--- src/rtl/sys_ctrl_pkg.sv ---
// Shared constants for the system-control UART protocol (host and responder).
package sys_ctrl_pkg;

  typedef logic [7:0] sc_byte_t;

  // Command opcodes
  localparam sc_byte_t HALT_CPU   = 8'h00;
  localparam sc_byte_t RESUME_CPU = 8'h01;
  localparam sc_byte_t WRITE_MEM  = 8'h02;
  localparam sc_byte_t READ_MEM   = 8'h03;
  localparam sc_byte_t RESET_CPU  = 8'h04;
  localparam sc_byte_t PING       = 8'h05;

  // Response bytes
  localparam sc_byte_t ACK_BYTE    = 8'h00;
  localparam sc_byte_t ILLEGAL_RSP = 8'hFF;

  // sys_ctrl_host state encodings (visible on state_out)
  localparam logic [2:0] ST_IDLE      = 3'd0;
  localparam logic [2:0] ST_SEND_OP   = 3'd1;
  localparam logic [2:0] ST_SEND_AH   = 3'd2;
  localparam logic [2:0] ST_SEND_AL   = 3'd3;
  localparam logic [2:0] ST_SEND_DATA = 3'd4;
  localparam logic [2:0] ST_WAIT_RSP  = 3'd5;
  localparam logic [2:0] ST_RESP      = 3'd6;

  function automatic logic op_is_legal(input sc_byte_t op);
    return (op <= PING);
  endfunction

endpackage

--- src/rtl/sys_ctrl_byte_sender.sv ---
// Turns a one-cycle send request into a single tx_start pulse, issued only
// while the transmitter is idle, and reports the matching tx_done.
module sys_ctrl_byte_sender (
  input  logic       i_clk,
  input  logic       i_rst_n,
  input  logic       i_send,
  input  logic [7:0] i_data,
  input  logic       i_tx_active,
  input  logic       i_tx_done,
  output logic       o_tx_start,
  output logic [7:0] o_tx_data,
  output logic       o_done
);

  logic       r_pend;
  logic       r_start;
  logic       r_wait;
  logic [7:0] r_tx_data;
  logic       w_req;

  assign w_req = i_send | r_pend;

  // Hold the request until the transmitter is free; only our own byte's
  // tx_done is reported, so a done left over from before reset is ignored
  always_ff @(posedge i_clk or negedge i_rst_n) begin
    if (!i_rst_n) begin
      r_pend    <= 1'b0;
      r_start   <= 1'b0;
      r_wait    <= 1'b0;
      r_tx_data <= '0;
    end else begin
      r_start <= w_req & ~i_tx_active;
      r_pend  <= w_req & i_tx_active;
      if (i_send)         r_tx_data <= i_data;
      if (r_start)        r_wait    <= 1'b1;
      else if (i_tx_done) r_wait    <= 1'b0;
    end
  end

  assign o_tx_start = r_start;
  assign o_tx_data  = r_tx_data;
  assign o_done     = r_wait & i_tx_done;

endmodule

--- src/rtl/uart_rx.sv ---
// 8N1 UART receiver with a two-flop input synchroniser and mid-bit sampling.
module uart_rx #(
  parameter int unsigned CLKS_PER_BIT = 16
) (
  input  logic       i_clk,
  input  logic       i_rst_n,
  input  logic       i_rx,
  output logic       o_valid,
  output logic [7:0] o_data
);

  localparam int unsigned CW = $clog2(CLKS_PER_BIT + 1);
  localparam logic [CW-1:0] FULL_MAX = CW'(CLKS_PER_BIT - 1);
  localparam logic [CW-1:0] HALF_MAX = CW'(CLKS_PER_BIT / 2 - 1);

  logic [1:0]    r_sync;
  logic          r_busy;
  logic [CW-1:0] r_cnt;
  logic [3:0]    r_bit;
  logic [7:0]    r_shift;
  logic          r_valid;
  logic [7:0]    r_data;
  logic          w_rx;
  logic          w_sample;

  assign w_rx     = r_sync[1];
  // Bit 0 is the start bit: sample it at half a bit, the rest a full bit apart
  assign w_sample = (r_bit == 4'd0) ? (r_cnt == HALF_MAX) : (r_cnt == FULL_MAX);

  // Frame detection, sampling and byte assembly; bad stop bit drops the byte
  always_ff @(posedge i_clk or negedge i_rst_n) begin
    if (!i_rst_n) begin
      r_sync  <= 2'b11;
      r_busy  <= 1'b0;
      r_cnt   <= '0;
      r_bit   <= '0;
      r_shift <= '0;
      r_valid <= 1'b0;
      r_data  <= '0;
    end else begin
      r_sync  <= {r_sync[0], i_rx};
      r_valid <= 1'b0;
      if (!r_busy) begin
        if (!w_rx) begin
          r_busy <= 1'b1;
          r_cnt  <= '0;
          r_bit  <= '0;
        end
      end else if (w_sample) begin
        r_cnt <= '0;
        if (r_bit == 4'd0) begin
          if (w_rx) r_busy <= 1'b0;  // glitch, not a start bit
          else      r_bit  <= 4'd1;
        end else if (r_bit == 4'd9) begin
          r_busy <= 1'b0;
          if (w_rx) begin
            r_valid <= 1'b1;
            r_data  <= r_shift;
          end
        end else begin
          r_shift <= {w_rx, r_shift[7:1]};
          r_bit   <= r_bit + 4'd1;
        end
      end else begin
        r_cnt <= r_cnt + 1'b1;
      end
    end
  end

  assign o_valid = r_valid;
  assign o_data  = r_data;

endmodule

--- src/rtl/uart_tx.sv ---
// 8N1 UART transmitter. Deliberately has no reset: a byte in flight always
// completes, and an all-zero power-up state is idle with the line high.
module uart_tx #(
  parameter int unsigned CLKS_PER_BIT = 16
) (
  input  logic       i_clk,
  input  logic       i_start,
  input  logic [7:0] i_data,
  output logic       o_tx,
  output logic       o_active,
  output logic       o_done
);

  localparam int unsigned CW = $clog2(CLKS_PER_BIT + 1);
  localparam logic [CW-1:0] FULL_MAX = CW'(CLKS_PER_BIT - 1);

  logic          r_active;
  logic          r_done;
  logic [CW-1:0] r_cnt;
  logic [3:0]    r_bit;
  logic [9:0]    r_shift;

  // Shift out start, 8 data bits LSB first, stop; done pulses as active drops
  always_ff @(posedge i_clk) begin
    r_done <= 1'b0;
    if (!r_active) begin
      if (i_start) begin
        r_shift  <= {1'b1, i_data, 1'b0};
        r_active <= 1'b1;
        r_cnt    <= '0;
        r_bit    <= '0;
      end
    end else if (r_cnt == FULL_MAX) begin
      r_cnt <= '0;
      if (r_bit == 4'd9) begin
        r_active <= 1'b0;
        r_done   <= 1'b1;
      end else begin
        r_bit   <= r_bit + 4'd1;
        r_shift <= {1'b1, r_shift[9:1]};
      end
    end else begin
      r_cnt <= r_cnt + 1'b1;
    end
  end

  assign o_tx     = r_active ? r_shift[0] : 1'b1;
  assign o_active = r_active;
  assign o_done   = r_done;

endmodule

--- src/rtl/sys_ctrl_host.sv ---
// Host-side initiator: serialises one command onto uart_tx, then waits for
// the single response byte (or a timeout) and reports it on the rsp_* port.
module sys_ctrl_host
  import sys_ctrl_pkg::*;
#(
  parameter int unsigned TIMEOUT_CYCLES = 1048576,
  parameter int unsigned TO_W           = 21,
  parameter int unsigned CLKS_PER_BIT   = 868
) (
  input  logic        i_clk,
  input  logic        i_rst_n,
  input  logic        i_cmd_valid,
  output logic        o_cmd_ready,
  input  logic [7:0]  i_cmd_op,
  input  logic [15:0] i_cmd_addr,
  input  logic [7:0]  i_cmd_data,
  output logic        o_rsp_valid,
  output logic [7:0]  o_rsp_data,
  output logic        o_rsp_timeout,
  output logic        o_rsp_nack,
  output logic        o_rx_drop,
  output logic        o_uart_tx,
  input  logic        i_uart_rx,
  output logic        o_busy,
  output logic [7:0]  o_state_out
);

  logic [2:0]      r_state;
  logic [2:0]      w_state_d;
  logic [7:0]      r_op;
  logic [15:0]     r_addr;
  logic [7:0]      r_data;
  logic [TO_W-1:0] r_to_cnt;
  logic [7:0]      r_rsp_data;
  logic            r_rsp_timeout;
  logic            r_rsp_nack;
  logic            r_rx_drop;

  logic            w_accept;
  logic            w_legal;
  logic            w_timeout;
  logic            w_send;
  logic [7:0]      w_send_data;
  logic            w_done;
  logic            w_tx_start;
  logic [7:0]      w_tx_data;
  logic            w_tx_active;
  logic            w_tx_done;
  logic            w_rx_valid;
  logic [7:0]      w_rx_data;

  assign w_accept  = i_cmd_valid && (r_state == ST_IDLE);
  assign w_legal   = op_is_legal(i_cmd_op);
  assign w_timeout = (r_to_cnt == TO_W'(TIMEOUT_CYCLES - 1));

  // Next state and the byte to hand to the sender on each transition
  always_comb begin
    w_state_d   = r_state;
    w_send      = 1'b0;
    w_send_data = r_data;
    case (r_state)
      ST_IDLE: begin
        if (w_accept) begin
          if (w_legal) begin
            w_state_d   = ST_SEND_OP;
            w_send      = 1'b1;
            w_send_data = i_cmd_op;
          end else begin
            w_state_d = ST_RESP;
          end
        end
      end
      ST_SEND_OP: begin
        if (w_done) begin
          if (r_op == WRITE_MEM || r_op == READ_MEM) begin
            w_state_d   = ST_SEND_AH;
            w_send      = 1'b1;
            w_send_data = r_addr[15:8];
          end else begin
            w_state_d = ST_WAIT_RSP;
          end
        end
      end
      ST_SEND_AH: begin
        if (w_done) begin
          w_state_d   = ST_SEND_AL;
          w_send      = 1'b1;
          w_send_data = r_addr[7:0];
        end
      end
      ST_SEND_AL: begin
        if (w_done) begin
          if (r_op == WRITE_MEM) begin
            w_state_d   = ST_SEND_DATA;
            w_send      = 1'b1;
            w_send_data = r_data;
          end else begin
            w_state_d = ST_WAIT_RSP;
          end
        end
      end
      ST_SEND_DATA: if (w_done) w_state_d = ST_WAIT_RSP;
      ST_WAIT_RSP:  if (w_rx_valid || w_timeout) w_state_d = ST_RESP;
      ST_RESP:      w_state_d = ST_IDLE;
      default:      w_state_d = ST_IDLE;
    endcase
  end

  // State, command latch, timeout counter and rx-drop pulse
  always_ff @(posedge i_clk or negedge i_rst_n) begin
    if (!i_rst_n) begin
      r_state   <= ST_IDLE;
      r_op      <= '0;
      r_addr    <= '0;
      r_data    <= '0;
      r_to_cnt  <= '0;
      r_rx_drop <= 1'b0;
    end else begin
      r_state   <= w_state_d;
      r_rx_drop <= w_rx_valid && (r_state != ST_WAIT_RSP);
      if (w_accept) begin
        r_op   <= i_cmd_op;
        r_addr <= i_cmd_addr;
        r_data <= i_cmd_data;
      end
      // WAIT_RSP lasts at most TIMEOUT_CYCLES cycles
      if (w_state_d == ST_WAIT_RSP && r_state != ST_WAIT_RSP) r_to_cnt <= '0;
      else if (r_state == ST_WAIT_RSP)                        r_to_cnt <= r_to_cnt + 1'b1;
    end
  end

  // Response fields; they hold until the next response is produced
  always_ff @(posedge i_clk or negedge i_rst_n) begin
    if (!i_rst_n) begin
      r_rsp_data    <= '0;
      r_rsp_timeout <= 1'b0;
      r_rsp_nack    <= 1'b0;
    end else if (w_accept && !w_legal) begin
      r_rsp_data    <= ILLEGAL_RSP;
      r_rsp_timeout <= 1'b0;
      r_rsp_nack    <= 1'b1;
    end else if (r_state == ST_WAIT_RSP) begin
      if (w_rx_valid) begin  // a byte beats a simultaneous timeout
        r_rsp_data    <= w_rx_data;
        r_rsp_timeout <= 1'b0;
        r_rsp_nack    <= (r_op != READ_MEM) && (w_rx_data != ACK_BYTE);
      end else if (w_timeout) begin
        r_rsp_data    <= '0;
        r_rsp_timeout <= 1'b1;
        r_rsp_nack    <= 1'b0;
      end
    end
  end

  sys_ctrl_byte_sender u_sender (
    .i_clk       (i_clk),
    .i_rst_n     (i_rst_n),
    .i_send      (w_send),
    .i_data      (w_send_data),
    .i_tx_active (w_tx_active),
    .i_tx_done   (w_tx_done),
    .o_tx_start  (w_tx_start),
    .o_tx_data   (w_tx_data),
    .o_done      (w_done)
  );

  uart_tx #(
    .CLKS_PER_BIT (CLKS_PER_BIT)
  ) u_uart_tx (
    .i_clk    (i_clk),
    .i_start  (w_tx_start),
    .i_data   (w_tx_data),
    .o_tx     (o_uart_tx),
    .o_active (w_tx_active),
    .o_done   (w_tx_done)
  );

  uart_rx #(
    .CLKS_PER_BIT (CLKS_PER_BIT)
  ) u_uart_rx (
    .i_clk   (i_clk),
    .i_rst_n (i_rst_n),
    .i_rx    (i_uart_rx),
    .o_valid (w_rx_valid),
    .o_data  (w_rx_data)
  );

  assign o_cmd_ready   = (r_state == ST_IDLE);
  assign o_busy        = ~o_cmd_ready;
  assign o_rsp_valid   = (r_state == ST_RESP);
  assign o_rsp_data    = r_rsp_data;
  assign o_rsp_timeout = r_rsp_timeout;
  assign o_rsp_nack    = r_rsp_nack;
  assign o_rx_drop     = r_rx_drop;
  assign o_state_out   = {5'd0, r_state};

endmodule

--- config.mk ---
export PLATFORM = ihp-sg13g2
export DESIGN_NAME = sys_ctrl_host
export DESIGN_NICKNAME = d
export VERILOG_FILES = /design/src/rtl/sys_ctrl_pkg.sv /design/src/rtl/sys_ctrl_byte_sender.sv /design/src/rtl/uart_rx.sv /design/src/rtl/uart_tx.sv /design/src/rtl/sys_ctrl_host.sv
export SDC_FILE = /design/constraint.sdc
export NUM_CORES = 1
export LEC_CHECK = 0
export BUFFER_PORTS_ARGS = -buffer_cell sg13g2_buf_4
export CAP_MARGIN = 20
export CORE_UTILIZATION = 45
export CTS_CLUSTER_DIAMETER = 150
export DETAILED_ROUTE_END_ITERATION = 8
export HOLD_SLACK_MARGIN = 0.15
export PLACE_DENSITY = 0.69
export SYNTH_ARGS = -nofsm -noshare
export SYNTH_HDL_FRONTEND = slang
export SYNTH_SLANG_ARGS = --single-unit
--- constraint.sdc ---
create_clock -name i_clk -period 1.47 [get_ports i_clk]
set_clock_uncertainty 0.15 [all_clocks]
set_input_delay 0.294 -clock i_clk [delete_from_list [all_inputs] [get_ports i_clk]]
set_output_delay 0.294 -clock i_clk [all_outputs]
set_load 0.03 [all_outputs]
Word level (Yosys, flattened, before mapping)
Index checks and enable logic that the tools add are counted.
{"block": "totals", "reg_bits": 138, "word_cells": 161}
{"block": "op_classes", "n_addsub": 5, "n_lt_le_gt_ge": 1, "n_eq_ne": 23, "mux": 77, "n_bitwise": 8, "reduce_logical": 22}
{"operator": "$mux 10", "count": 10}
{"operator": "$mux 8", "count": 9}
{"operator": "$mux 21", "count": 2}
{"operator": "$mux 4", "count": 10}
{"operator": "$mux 1", "count": 35}
{"operator": "$mux 3", "count": 8}
{"operator": "$pmux 8 s3", "count": 1}
{"operator": "$add 21x1->21 const B", "count": 1}
{"operator": "$eq 21x20->1 const B", "count": 1}
{"operator": "$add 10x1->10 const B", "count": 2}
{"operator": "$eq 10x10->1 const B", "count": 2}
{"operator": "$pmux 3 s6", "count": 1}
{"operator": "$eq 8x2->1 const B", "count": 2}
{"operator": "$eq 3x3->1 const B", "count": 4}
{"operator": "$eq 10x9->1 const B", "count": 1}
{"operator": "$ne 2x2->1 const B", "count": 5}
{"operator": "$add 4x1->4 const B", "count": 2}
{"operator": "$eq 4x4->1 const B", "count": 2}
{"operator": "$le 8x3->1 const B", "count": 1}
{"operator": "$ne 8x2->1 const B", "count": 1}
{"operator": "$reduce_and 4->1", "count": 2}
{"operator": "$reduce_bool 2->1", "count": 4}
{"operator": "$reduce_bool 8->1", "count": 1}
{"operator": "$eq 3x2->1 const B", "count": 2}
{"operator": "other kinds (15)", "count": 27}

Depth between registers and ports, before layout
Gate-level depths: netlist of the first run.
{"block": "depth", "word_depth": 8, "mapped_depth": 9, "ltp_nobuf": 5}

Cells and area by module
From an unflattened synthesis of the first run, not the netlist that was laid out.
{"block": "hier_totals", "cells_unflattened": 688, "area_unflattened_um2": 12484.4}
{"mod": "sys_ctrl_host", "n_inst": 1, "cells_each": 318, "area_each_um2": 5994.5}
{"mod": "uart_rx", "n_inst": 1, "cells_each": 161, "area_each_um2": 2990.1}
{"mod": "uart_tx", "n_inst": 1, "cells_each": 183, "area_each_um2": 2719.7}
{"mod": "sys_ctrl_byte_sender", "n_inst": 1, "cells_each": 26, "area_each_um2": 780.2}

Least setup slack after synthesis of the first run
OpenSTA, ideal clock, no wires.
{"block": "synth_timing", "path_type": "register to register", "startpoint": "register r_state[0]", "endpoint": "register u_sender.r_tx_data[6] (netlist: u_sender.o_tx_data[6])", "setup_ns": 0.125, "t_arrival_ns": 1.322, "required_time_ns": 1.195, "slack_ns": -0.127, "stages_incl_launch_ff": 9, "n_path_buf": 3, "path_cell_list": "dfrbpq_1 buf_8 nor3_2 and2_1 buf_4 a221oi_1 buf_4 a221oi_1 a21oi_1"}
{"block": "synth_between", "elab_chain_cells": 4, "word_cells_on_any_way": 9, "classes_between": "3 x eq/ne; 4 x mux; 2 x reduce/logical"}
{"element": "start: declaration", "line": "sys_ctrl_host.sv:28", "rtl": "logic [2:0] r_state;"}
{"element": "start signal: assignment", "line": "sys_ctrl_host.sv:119", "rtl": "r_state <= w_state_d;"}
{"element": "$logic_not 3->1 *"}
{"element": "via o_cmd_ready", "line": "sys_ctrl_host.sv:13", "rtl": "output logic o_cmd_ready,"}
{"element": "$logic_and 1x1->1", "line": "sys_ctrl_host.sv:52", "rtl": "assign w_accept = i_cmd_valid && (r_state == ST_IDLE);"}
{"element": "$mux 1 or $mux 8 (tied branches)", "line": "sys_ctrl_host.sv:63", "rtl": "if (w_accept) begin"}
{"element": "$pmux 1 s4 or $pmux 8 s3 (tied branches)", "line": "sys_ctrl_host.sv:61", "rtl": "case (r_state)"}
{"element": "end signal: assignment", "line": "sys_ctrl_byte_sender.sv:34", "rtl": "if (i_send) r_tx_data <= i_data;"}
{"element": "end: declaration", "line": "sys_ctrl_byte_sender.sv:18", "rtl": "logic [7:0] r_tx_data;"}
Mark *: on every way through the listed nets, which the timed path passes. The rest lies on a longest branch.
A chain may end at the register's enable or synchronous reset.

Worst setup path after layout of the first run
{"block": "layout_timing", "startpoint": "register u_uart_rx.r_bit[1]", "endpoint": "register u_uart_rx.r_data[0] (netlist: u_uart_rx.o_data[0])"}
{"block": "layout_between", "elab_chain_cells": 3, "word_cells_on_any_way": 5, "classes_between": "1 x eq/ne; 1 x mux; 1 x bitwise; 2 x reduce/logical"}
{"element": "start: declaration", "line": "uart_rx.sv:19", "rtl": "logic [3:0] r_bit;"}
{"element": "start signal: assignment", "line": "uart_rx.sv:62", "rtl": "r_bit <= r_bit + 4'd1;"}
{"element": "$logic_not 4->1", "line": "uart_rx.sv:28, uart_rx.sv:51"}
{"element": "$mux 1 or $not 1->1 (tied branches)"}
{"element": "$reduce_and 5->1 (no line) *"}
{"element": "end signal: assignment", "line": "uart_rx.sv:58", "rtl": "r_data <= r_shift;"}
{"element": "end: declaration", "line": "uart_rx.sv:22", "rtl": "logic [7:0] r_data;"}
Mark *: on every way between the ends. The rest lies on a longest branch, timed or not.

==> results.md, run 1 <==
* P_sw at 1.59 mW
* Syn-to-layout area delta at 32.1%
* Layout Nets at 962
* CP max stage delay at 0.24 ns
* First-pass GRT wire length at 36.4 mm
* Max-Cap Viols at 0
* CTS HTree Levels at 5
* Pleak at 806 nW
* Critical path fanouts, max at 8
* Max-fanout violation count at 1
* Fin Hold WS at 0.151 ns
* Die Y at 200 um
* Startpoint Class: flip-flop
* Power Density at 622 nW/um^2
* Share of cells above drive strength 1 at 0.179
* Dominant cell type by area after synthesis: dfrbpq_1
* Worst slew pin tran at 0.340 ns
* Fmax at 678 MHz
* Clock transition at the registers of the reported paths at 0.02 ns
* Comb pwr share at 0.038
* Final Cycle Share at 1.00
* CP cell instances: or4_1 -> nor4_2 -> a22oi_1 -> nor4_2 -> buf_8 -> mux2_1
* Antenna cells at 0
* TritonCTS clock tree: done
* Initial antenna violation count at 0
* Critical Path Most Common Cell: nor4_2
* Post-synth top flop: dfrbpq_1
* Post-route DRC at 0
* Synth warn at 1
* Synth Cell Area at 12200 um^2
* Core Footprint at 26800 um^2
* Vias at 5671
* Num CTS Buffers at 49
* Maximum VDD drop at 12000 uV
* Hold Crit Class: reg -> reg
* Final Wtd Congestion at 0.465
* Cells after Synth at 670
* DRC marker count from the first detailed-route iteration at 357
* Slowest-stage cell, CP: or4_1
* Die ar. at 40000 um^2
* Critical path arrival at 1.57 ns
* Final Power at 10.1 mW
* Die Span X at 200 um
* Syn_area_per_cell at 18.3 um^2
* Register share of total power at 0.505
* Worst-Skew Late Latency at 0.37 ns
* Post-synthesis sequential element count at 137
* Pre-Repair DR Iteration Count at 4
* Failing checks: fanout limit, setup timing
* Final HPWL DP at 16.3 mm
* Cell variety after synth at 33
* Io pins at 59
* Internal Power at 8.48 mW
* Clk buf depth at 3
* R2r setup slk at -0.004 ns
* Post-synth top area share at 0.548
* Filler cell count in the final layout at 1278
* Synth area leaders: dfrbpq_1 55%, mux2_1 6.8%, o21ai_1 3.6%
* Vias per inst at 6.07
* Port buffer count at 53
* Final hold violation count at 0
* Initial Util at 0.458
* Tot GR Track Use at 0.0775
* R2R depth at 6
* Post-Route WL at 23.0 mm
* Sequential fraction of the synthesis area at 0.548
* Worst slew margin at 0.865
* TritonCTS Sinks at 137
* Std-Cell Rows at 43
* # setup viols final at 2
* Total gr overflow at 0
* Pin count of the biggest net entering global routing at 17
* Clock network fraction of total power at 0.457
* Hold depth at 2
* Post-route ant nets at 0
* Final setup margin at -0.00387 ns
* Tap cell count at 0
* Critical path class: reg -> reg
* Status: finished, violations left
* Final Max Slew Viols at 0
* Final min period at 1.47 ns
* Worst EP required at 1.56 ns
* Sw Share at 0.158
* Crit. End Element: flip-flop
* Vias in the first global route at 5750
* Wirelength per Cell at 24.6 um
* Clock Root Buffer: buf_8
* RSZ-0062 raised after global routing: yes
[synthesized netlist by cell type (all sizes together) (11+ instances only)]
cell	instances
a21oi	33
a221oi	13
a22oi	13
and2	21
buf	54
dfrbpq	137
inv	47
mux2	46
nand2	44
nand2b	11
nand3	48
nand4	17
nor2	42
nor4	14
o21ai	49
xor2	19
[worst paths after layout]
check | start | to
worst max-delay path | u_uart_rx.r_bit[1] | u_uart_rx.o_data[0]
worst min-delay path | u_sender.r_pend | u_sender.r_pend
worst max register to register | u_uart_rx.r_bit[1] | u_uart_rx.o_data[0]
worst min register to register | u_sender.r_pend | u_sender.r_pend
max in group asynchronous | i_rst_n | o_rsp_data[2]
min in group asynchronous | i_rst_n | r_to_cnt[15]
[cells by family (layout without fill, tap and decap cells)]
kind of cell | count (synthesis) | in the layout | synth area share
AO/OA/AOI/OAI | 115 | 115 | 0.0949
flip-flops | 137 | 137 | 0.548
AND/OR/NAND/NOR | 243 | 243 | 0.189
multiplexers | 46 | 46 | 0.0681
other | 2 | 30 | 0.00119
XOR/XNOR | 26 | 26 | 0.0308
buffers and inverters | 101 | 337 | 0.0683
[sequential cells by signal, indices dropped and copies added (netlist names), 2 cells and up]
name	count
o_rsp_data	8
r_addr	16
r_data	8
r_op	8
r_state	3
r_to_cnt	21
u_sender.o_tx_data	8
u_uart_rx.o_data	8
u_uart_rx.r_bit	4
u_uart_rx.r_cnt	10
u_uart_rx.r_shift	8
u_uart_rx.r_sync	2
u_uart_tx.r_bit	4
u_uart_tx.r_cnt	10
u_uart_tx.r_shift	9
[layout make-up]
cell class / instances / area (um^2) / area share
multi-input combinational: 430 / 4740 / 0.293
timing repair buffer: 231 / 2660 / 0.165
sequential: 137 / 6720 / 0.415
clock buffer: 50 / 1510 / 0.0934
clock inverter: 9 / 49.0 / 0.00303
tie: 30 / 218 / 0.0135
inverter: 47 / 276 / 0.0170
[metrics by stage]
step	std cells	instance area, um^2	util	setup slack, ns	setup TNS (ns)
final	934	16200	0.604	-0.00387	-0.00489
after global routing	934	16200	0.604	-0.127	-1.94
after CTS	914	15900	0.594	-0.0659	-0.475
after detailed placement	813	13600	0.510	-0.130	-3.54
after global placement	813	13600	0.510	-0.0951	-2.13
after floorplan	698	12500	-	-0.0563	-0.358
[cell usage in the layout (no fill, tap or decap), drive strengths merged, types with 13 or more instances in the layout]
cell type      n
buf          244
and2          21
nand3         48
a221oi        13
a22oi         13
mux2          46
o21ai         49
a21oi         33
nor2          42
dfrbpq       137
nand4         17
xor2          19
nor4          14
inv           56
dlygate4sd3   37
nand2         44
tiehi         25
[metal layers]
| layer | vias to the layer above | GRT usage | wire (um) |
|---|---|---|---|
| Metal1 | 2939 | - | - |
| Metal2 | 2574 | 0.205 | 12900 |
| Metal3 | 155 | 0.112 | 9090 |
| Metal4 | 3 | 0.00299 | 938 |
| Metal5 | - | 0 | 16 |
[timing repair]
item / in CTS / in global routing
resized for setup: 13 / 34
hold endpoints to repair: 53 / 0
setup buffers: 5 / 24
endpoints found under the setup margin: 31 / 66
hold buffers: 38 / 0
pin swaps: 4 / 17
[power by group through the flow]
stage               logic (mW)  clock network [mW]  registers [mW]
detailed placement       0.313                   0            5.12
global placement         0.303                   0            5.12
CTS                      0.376                4.63            5.09
finish                   0.378                4.60            5.09
floorplan                0.152                   0            5.12
global route             0.408                4.82            5.09
[critical path, delay by kind of cell, from the launching register on]
kind                   cells  cell delay [ns]
AOI/OAI and AO/OA          1             0.17
buffers and inverters      1             0.14
DFF                        1             0.17
muxes                      1             0.16
and+or+nand+nor            3             0.55
Note: power is estimated with default switching activity, not from simulation.
==> run 2, diff against run 1 <==
--- a/config.mk
+++ b/config.mk
@@ -14,4 +14,5 @@
 export PLACE_DENSITY = 0.69
 export SYNTH_ARGS = -nofsm -noshare
 export SYNTH_HDL_FRONTEND = slang
+export SYNTH_HIERARCHICAL = 1
 export SYNTH_SLANG_ARGS = --single-unit
==> run 2 against run 1 <==
  * The flow still finishes with violations (fanout limit, setup timing)
  * Power is 0.46% lower
  * First-iteration DRC count is 10% lower
  * Sequential power hardly changed
==> results.md, run 2 <==
* Status: finished, violations left (unchanged)
* Failing checks: fanout limit, setup timing (unchanged)
* Synth area leaders: dfrbpq_1 54%, mux2_1 8.6%, o21ai_1 3.5% (was dfrbpq_1 55%, mux2_1 6.8%, o21ai_1 3.6%)
* Total gr overflow at 0 (unchanged)
* Commonest non-fill, non-tap cell in the layout: dfrbpq_1 (unchanged)
* Crit. End Element: flip-flop (unchanged)
* R2r endpoint: r_to_cnt[7] (was u_uart_rx.o_data[0])
* Critical path arrival at 1.58 ns (was 1.57 ns)
* Final Cycle Share at 1.01 (was 1.00)
* Final Power at 10.0 mW (was 10.1 mW)
* # setup viols final at 19 (was 2)
* Final setup margin at -0.0169 ns (was -0.00387 ns)
* Top Registers: r_to_cnt x21, r_addr x16 (unchanged)
* Hold depth at 2 (unchanged)
* Die ar. at 40600 um^2 (was 40000 um^2)
* Tot GR Track Use at 0.0789 (was 0.0775)
* Largest register FFs at 21 (unchanged)
* Clk buf depth at 3 (unchanged)
* Final Max Slew Viols at 0 (unchanged)
* Num CTS Buffers at 49 (unchanged)
* Io pins at 59 (unchanged)
* Fmax at 673 MHz (was 678 MHz)
* Syn_area_per_cell at 18.1 um^2 (was 18.3 um^2)
* Cells after Synth at 688 (was 670)
* Core Footprint at 27000 um^2 (was 26800 um^2)
* Syn-to-layout area delta at 31.9% (was 32.1%)
* Die Y at 202 um (was 200 um)
* Worst slew margin at 0.861 (was 0.865)
* TritonCTS Sinks at 137 (unchanged)
* Share of cells above drive strength 1 at 0.187 (was 0.179)
* Worst EP required at 1.56 ns (about the same)
* RSZ-0062 raised after global routing: yes (unchanged)
* Vias at 5804 (was 5671)
* Synth warn at 6 (was 1)
* Filler cell count in the final layout at 1295 (was 1278)
* Synth Cell Area at 12500 um^2 (was 12200 um^2)
* Max-Cap Viols at 0 (unchanged)
* Port buffer count at 53 (unchanged)
* Multi-input gate area at 5220 um^2 (was 4740 um^2)
* Critical path fanouts, max at 8 (unchanged)
* Post-synthesis sequential element count at 137 (unchanged)
* Seq. cell area at 6720 um^2 (about the same)
* Post-synth top cells: 137 x dfrbpq_1, 59 x mux2_1, 49 x nor2_1, 48 x o21ai_1, 47 x nand3_1 (was 137 x dfrbpq_1, 49 x o21ai_1, 48 x nand3_1, 47 x inv_1, 46 x mux2_1)
* Commonest cells after routing, fill and taps aside: 131 x dfrbpq_1, 85 x buf_1, 63 x buf_4, 59 x mux2_1 (was 132 x dfrbpq_1, 106 x buf_1, 58 x buf_4, 53 x inv_1, 49 x o21ai_1)
* R2R depth at 8 (was 6)
* First-pass GRT wire length at 37.7 mm (was 36.4 mm)
* Vias in the first global route at 5851 (was 5750)
* R2R Path Start: r_op[6] (was u_uart_rx.r_bit[1])
* Post-synth top area share at 0.538 (was 0.548)
* Initial antenna violation count at 0 (unchanged)
* Clock Root Buffer: buf_8 (unchanged)
* Startpoint Class: flip-flop (unchanged)
* Clock transition at the registers of the reported paths at 0.02 ns (about the same)
* Worst-Skew Late Latency at 0.37 ns (about the same)
* Min-delay src: o_rsp_data[1] (was u_sender.r_pend)
* Max-fanout violation count at 1 (unchanged)
* Post-Route WL at 23.7 mm (was 23.0 mm)
* Hold path endpoint: o_rsp_data[1] (was u_sender.r_pend)
* Initial Util at 0.462 (was 0.458)
* Slowest-stage cell, CP: a221oi_1 (was or4_1)
* Post-route DRC at 0 (unchanged)
* Antenna cells at 0 (unchanged)
* Tap cell count at 0 (unchanged)
* Sequential fraction of the synthesis area at 0.538 (was 0.548)
* CTS HTree Levels at 5 (unchanged)
* Fin Hold WS at 0.153 ns (was 0.151 ns)
* Power Density at 608 nW/um^2 (was 622 nW/um^2)
* Cell variety after synth at 36 (was 33)
* Final Wtd Congestion at 0.451 (was 0.465)
* Layout Nets at 967 (was 962)
* Final HPWL DP at 16.8 mm (was 16.3 mm)
* Final min period at 1.49 ns (was 1.47 ns)
* Most frequent cell after synthesis: dfrbpq_1 (unchanged)
* Die Span X at 202 um (was 200 um)
* Post-route ant nets at 0 (unchanged)
* Wirelength per Cell at 25.2 um (was 24.6 um)
* Biggest register: r_to_cnt (unchanged)
* Final hold violation count at 0 (unchanged)
* CP cell instances: nor4_2 -> buf_2 -> nand3_1 -> a221oi_1 -> a22oi_1 -> buf_8 -> buf_16 -> nor2_1 (was or4_1 -> nor4_2 -> a22oi_1 -> nor4_2 -> buf_8 -> mux2_1)
* TritonCTS clock tree: done (unchanged)
* Vias per inst at 6.18 (was 6.07)
* Dominant cell type by area after synthesis: dfrbpq_1 (unchanged)
* Pre-Repair DR Iteration Count at 4 (unchanged)
* Pleak at 800 nW (was 806 nW)
* Post-synth top flop: dfrbpq_1 (unchanged)
* Worst slew pin tran at 0.347 ns (was 0.340 ns)
* Maximum VDD drop at 10900 uV (was 12000 uV)
* Critical path class: reg -> reg (unchanged)
* DRC marker count from the first detailed-route iteration at 320 (was 357)
* Pin count of the biggest net entering global routing at 17 (unchanged)
* Std-Cell Rows at 43 (unchanged)
* Hold Crit Class: reg -> reg (unchanged)
* R2r setup slk at -0.02 ns (was -0.004 ns)
* CP max stage delay at 0.22 ns (was 0.24 ns)
## run 2: report_power, final
part           total (mW)  internal [mW]  switching (mW)
logic               0.362          0.179           0.183
registers            5.06           5.02          0.0460
clock network        4.59           3.25            1.35
total                10.0           8.44            1.58
## run 2: area by class of cell
class | count | area share
sequential | 137 | 0.408
clock inverter | 9 | 0.00297
timing repair buffer | 206 | 0.153
clock buffer | 50 | 0.0918
tie | 30 | 0.0132
inverter | 41 | 0.0142
multi-input combinational | 466 | 0.317
## run 2: cells by family after synthesis
| logic type | synth area share |
|---|---|
| buf+inv | 0.0500 |
| mux | 0.0857 |
| flops | 0.538 |
| xor+xnor | 0.0314 |
| compound gates | 0.0883 |
| other cells | 0.00116 |
| simple gates | 0.206 |
## run 2: critical path, delay by kind of cell, from the launching register on
family	cells	cell delay (ns)
AOI/OAI and AO/OA	2	0.37
and+or+nand+nor	3	0.34
buffers and inverters	3	0.32
DFF	1	0.18
## run 2: how the worst max path moves through the flow
stage / start / depth (start not counted) / endpoint / slack [ns]
2_1_floorplan: r_state[1] / 10 / u_sender/o_tx_data[0] / -0.19
3_3_place_gp: i_cmd_op[7] / 9 / r_to_cnt[5] / -0.14
3_5_place_dp: i_cmd_op[7] / 9 / r_to_cnt[4] / -0.16
4_1_cts: r_state[1] / 4 / o_rsp_valid / -0.01
5_1_grt: r_op[6] / 8 / r_to_cnt[15] / -0.11
6_report: r_op[6] / 8 / r_to_cnt[7] / -0.02
## run 2: what timing repair did
item / in CTS / in global routing
setup endpoints to repair: 27 / 59
gates resized for setup: 13 / 36
cloned: 0 / 0
setup buffers: 3 / 8
pin swaps: 2 / 26
hold buffers: 35 / 0
endpoints found under the hold margin: 41 / 0
## run 2: layer usage
layer   vias up  wire length [um]  GRT usage
Metal1     2996                 -          -
Metal5        -                 0          0
Metal4        0               770    0.00254
Metal3      155              8680      0.105
Metal2     2653             14200      0.220
## run 2: stage by stage
step | utilization | cells | cell area (um^2) | TNS [ns] | setup slack, ns
after floorplan | - | 716 | 12700 | -2.05 | -0.185
after global placement | 0.519 | 834 | 14000 | -3.24 | -0.135
after detailed placement | 0.519 | 834 | 14000 | -3.87 | -0.156
after CTS | 0.601 | 931 | 16200 | -0.0124 | -0.0124
after global routing | 0.610 | 939 | 16500 | -2.64 | -0.114
final | 0.610 | 939 | 16500 | -0.0975 | -0.0169
==> run 3, diff against run 2 <==
--- a/config.mk
+++ b/config.mk
@@ -11,7 +11,7 @@
 export CTS_CLUSTER_DIAMETER = 150
 export DETAILED_ROUTE_END_ITERATION = 8
 export HOLD_SLACK_MARGIN = 0.15
-export PLACE_DENSITY = 0.69
+export PLACE_DENSITY_LB_ADDON = 0.12
 export SYNTH_ARGS = -nofsm -noshare
 export SYNTH_HDL_FRONTEND = slang
 export SYNTH_HIERARCHICAL = 1
==> run 3 against run 2 <==
  * The run ends with fanout limit unresolved
  * Design area is 0.11% higher
  * Critical path type is now in -> reg
  * Global-route usage is 0.090 points lower
  * Register-to-register slack better by 0.02 ns
  * Via count is 1.7% lower
  * Critical endpoint is now u_sender/o_tx_data[1]
  * Utilization is 0.067 points higher
  * Routed wire length is 3.2% lower
  * Critical path depth stayed put
  * Final cell count is 1.3% higher
  * Flip-flop and latch count stayed put
  * Non-clock buffer count is 12 higher
  * Clock power hardly changed
==> results.md, run 3 (same netlist as run 2, synthesis figures left out) <==
* Crit. End Element: flip-flop (unchanged)
* Final Max Slew Viols at 0 (unchanged)
* Initial antenna violation count at 0 (unchanged)
* TritonCTS clock tree: done (unchanged)
* Max-fanout violation count at 1 (unchanged)
* Hold depth at 2 (unchanged)
* Die Span X at 202 um (unchanged)
* R2r endpoint: r_to_cnt[8] (was r_to_cnt[7])
* Startpoint Class: input port (was flip-flop)
* Final Wtd Congestion at 0.443 (was 0.451)
* # setup viols final at 0 (was 19)
* Metal2 wire length at 13.4 mm (was 14.2 mm)
* R2r setup slk at 0.006 ns (was -0.02 ns)
* Syn-to-layout area delta at 32.1% (was 31.9%)
* Port buffer count at 53 (unchanged)
* Commonest non-fill, non-tap cell in the layout: dfrbpq_1 (unchanged)
* Layout Nets at 979 (was 967)
* Metal3 wire length at 8.87 mm (was 8.68 mm)
* Total gr overflow at 0 (unchanged)
* Worst-Skew Late Latency at 0.37 ns (about the same)
* Hold Crit Class: reg -> reg (unchanged)
* Core Footprint at 27000 um^2 (unchanged)
* Worst slew margin at 0.892 (was 0.861)
* Utilization of the core after routing at 0.611 (was 0.610)
* Final hold violation count at 0 (unchanged)
* Min-delay src: o_rsp_data[1] (unchanged)
* DRC marker count from the first detailed-route iteration at 344 (was 320)
* TNS Setup at 0 ns (was -0.0975 ns)
* Multi-input gate area at 5190 um^2 (was 5220 um^2)
* Critical path class: in -> reg (was reg -> reg)
* Die ar. at 40600 um^2 (unchanged)
* Worst slew pin tran at 0.271 ns (was 0.347 ns)
* Largest register FFs at 21 (unchanged)
* Pin count of the biggest net entering global routing at 17 (unchanged)
* Critical path arrival at 1.57 ns (was 1.58 ns)
* CP max stage delay at 0.37 ns (was 0.22 ns)
* Pre-Repair DR Iteration Count at 4 (unchanged)
* Post-Route WL at 22.9 mm (was 23.7 mm)
* Post-route DRC at 0 (unchanged)
* Tap cell count at 0 (unchanged)
* Vias in the first global route at 5898 (was 5851)
* Biggest register: r_to_cnt (unchanged)
* Max-Cap Viols at 0 (unchanged)
* Die Y at 202 um (unchanged)
* R2R Path Start: r_op[6] (unchanged)
* Clock Root Buffer: buf_8 (unchanged)
* Top Registers: r_to_cnt x21, r_addr x16 (unchanged)
* R2R depth at 8 (unchanged)
* Critical Path Most Common Cell: mux2_1
* Tot GR Track Use at 0.0780 (was 0.0789)
* Commonest cells after routing, fill and taps aside: 132 x dfrbpq_1, 96 x buf_1, 59 x mux2_1, 58 x buf_4, 48 x o21ai_1 (was 131 x dfrbpq_1, 85 x buf_1, 63 x buf_4, 59 x mux2_1)
* Pleak at 793 nW (was 800 nW)
* Vias at 5706 (was 5804)
* Initial Util at 0.462 (unchanged)
* Filler cell count in the final layout at 1332 (was 1295)
* Maximum VDD drop at 4840 uV (was 10900 uV)
* Vias per inst at 6.00 (was 6.18)
* Hold path endpoint: o_rsp_data[1] (unchanged)
* Final min period at 1.46 ns (was 1.49 ns)
* Clock transition at the registers of the reported paths at 0.02 ns (about the same)
* Slowest-stage cell, CP: dlygate4sd3_1 (was a221oi_1)
* Antenna cells at 0 (unchanged)
* Worst EP required at 1.57 ns (was 1.56 ns)
* CTS HTree Levels at 5 (unchanged)
* Critical path fanouts, max at 5 (was 8)
* Share of cells above drive strength 1 at 0.178 (was 0.187)
* Clk buf depth at 3 (unchanged)
* Status: finished, violations left (unchanged)
* Power Density at 608 nW/um^2 (about the same)
* CP cell instances: dlygate4sd3_1 -> buf_4 -> a21oi_1 -> and4_2 -> mux2_1 -> nand2_1 -> nand4_1 -> mux2_1 (was nor4_2 -> buf_2 -> nand3_1 -> a221oi_1 -> a22oi_1 -> buf_8 -> buf_16 -> nor2_1)
* Std-Cell Rows at 43 (unchanged)
* Post-route ant nets at 0 (unchanged)
* Failing checks: fanout limit (was fanout limit, setup timing)
* Wirelength per Cell at 24.1 um (was 25.2 um)
* Num CTS Buffers at 49 (unchanged)
* Io pins at 59 (unchanged)
* Metal4 WL at 699 um (was 770 um)
* Fmax at 683 MHz (was 673 MHz)
* RSZ-0062 raised after global routing: yes (unchanged)
* TritonCTS Sinks at 137 (unchanged)
* Final HPWL DP at 16.5 mm (was 16.8 mm)
* Final Cycle Share at 0.996 (was 1.01)
* Seq. cell area at 6720 um^2 (about the same)
* First-pass GRT wire length at 37.3 mm (was 37.7 mm)
-- run 3: changes by cell type in the layout (fill, tap and decap cells not counted), sizes merged --
cell and change:
dlygate4sd3 +1, buf +11
-- run 3: what timing repair did --
action / 4_1_cts / 5_1_grt
setup buffers: 0 / 14
pin swaps: 2 / 14
setup endpoints to repair: 30 / 62
hold buffers: 36 / 0
endpoints found under the hold margin: 39 / 0
resized for setup: 14 / 24
-- run 3: layout make-up --
cell class                      count  area share
Sequential cell                   137       0.408
Tie cell                           30      0.0132
Clock buffer                       50      0.0917
Inverter                           41      0.0149
Multi-Input combinational cell    466       0.315
Clock inverter                      9     0.00297
Timing Repair Buffer              218       0.155
-- run 3: stage by stage --
| step | power, mW | area, um^2 | setup slack (ns) | hold WS (ns) | instances |
|---|---|---|---|---|---|
| after global placement | 5.38 | 14000 | -0.108 | 0.0346 | 842 |
| after CTS | 10.1 | 16300 | 0.000748 | 0.153 | 937 |
| after floorplan | 5.23 | 12700 | -0.185 | 0.0336 | 716 |
| after global routing | 10.3 | 16500 | -0.0926 | 0.164 | 951 |
| final | 10.0 | 16500 | 0.00564 | 0.155 | 951 |
| after detailed placement | 5.39 | 14000 | -0.181 | 0.0365 | 842 |
-- run 3: worst max-delay path by stage --
stage / startpoint / end / slack (ns) / cells after the start
final: i_cmd_op[2] / u_sender/o_tx_data[1] / 0.006 / 8
after global routing: r_op[5] / r_to_cnt[0] / -0.09 / 8
after CTS: r_op[6] / u_sender/o_tx_data[6] / 0.0007 / 8
after detailed placement: i_cmd_op[7] / u_sender/o_tx_data[6] / -0.18 / 7
after global placement: i_cmd_op[7] / u_sender/o_tx_data[0] / -0.11 / 7
after floorplan: r_state[1] / u_sender/o_tx_data[0] / -0.19 / 10
-- run 3: critical path: cells and delay by family --
kind | cells | cell delay, ns
AOI/OAI and AO/OA | 1 | 0.08
buffers and inverters | 2 | 0.45
muxes | 2 | 0.32
and+or+nand+nor | 3 | 0.42
-- run 3: layer usage --
| layer | up-vias | GRT usage | share of wire |
|---|---|---|---|
| Metal3 | 97 | 0.108 | 0.39 |
| Metal5 | - | 0 | 0 |
| Metal4 | 0 | 0.00265 | 0.030 |
| Metal2 | 2592 | 0.212 | 0.58 |
| Metal1 | 3017 | - | - |
-- run 3: report_power, final --
group / switching, mW / total [mW] / internal [mW]
clock: 1.35 / 4.60 / 3.25
combinational: 0.172 / 0.352 / 0.179
sequential: 0.0543 / 5.07 / 5.02
total: 1.58 / 10.0 / 8.44
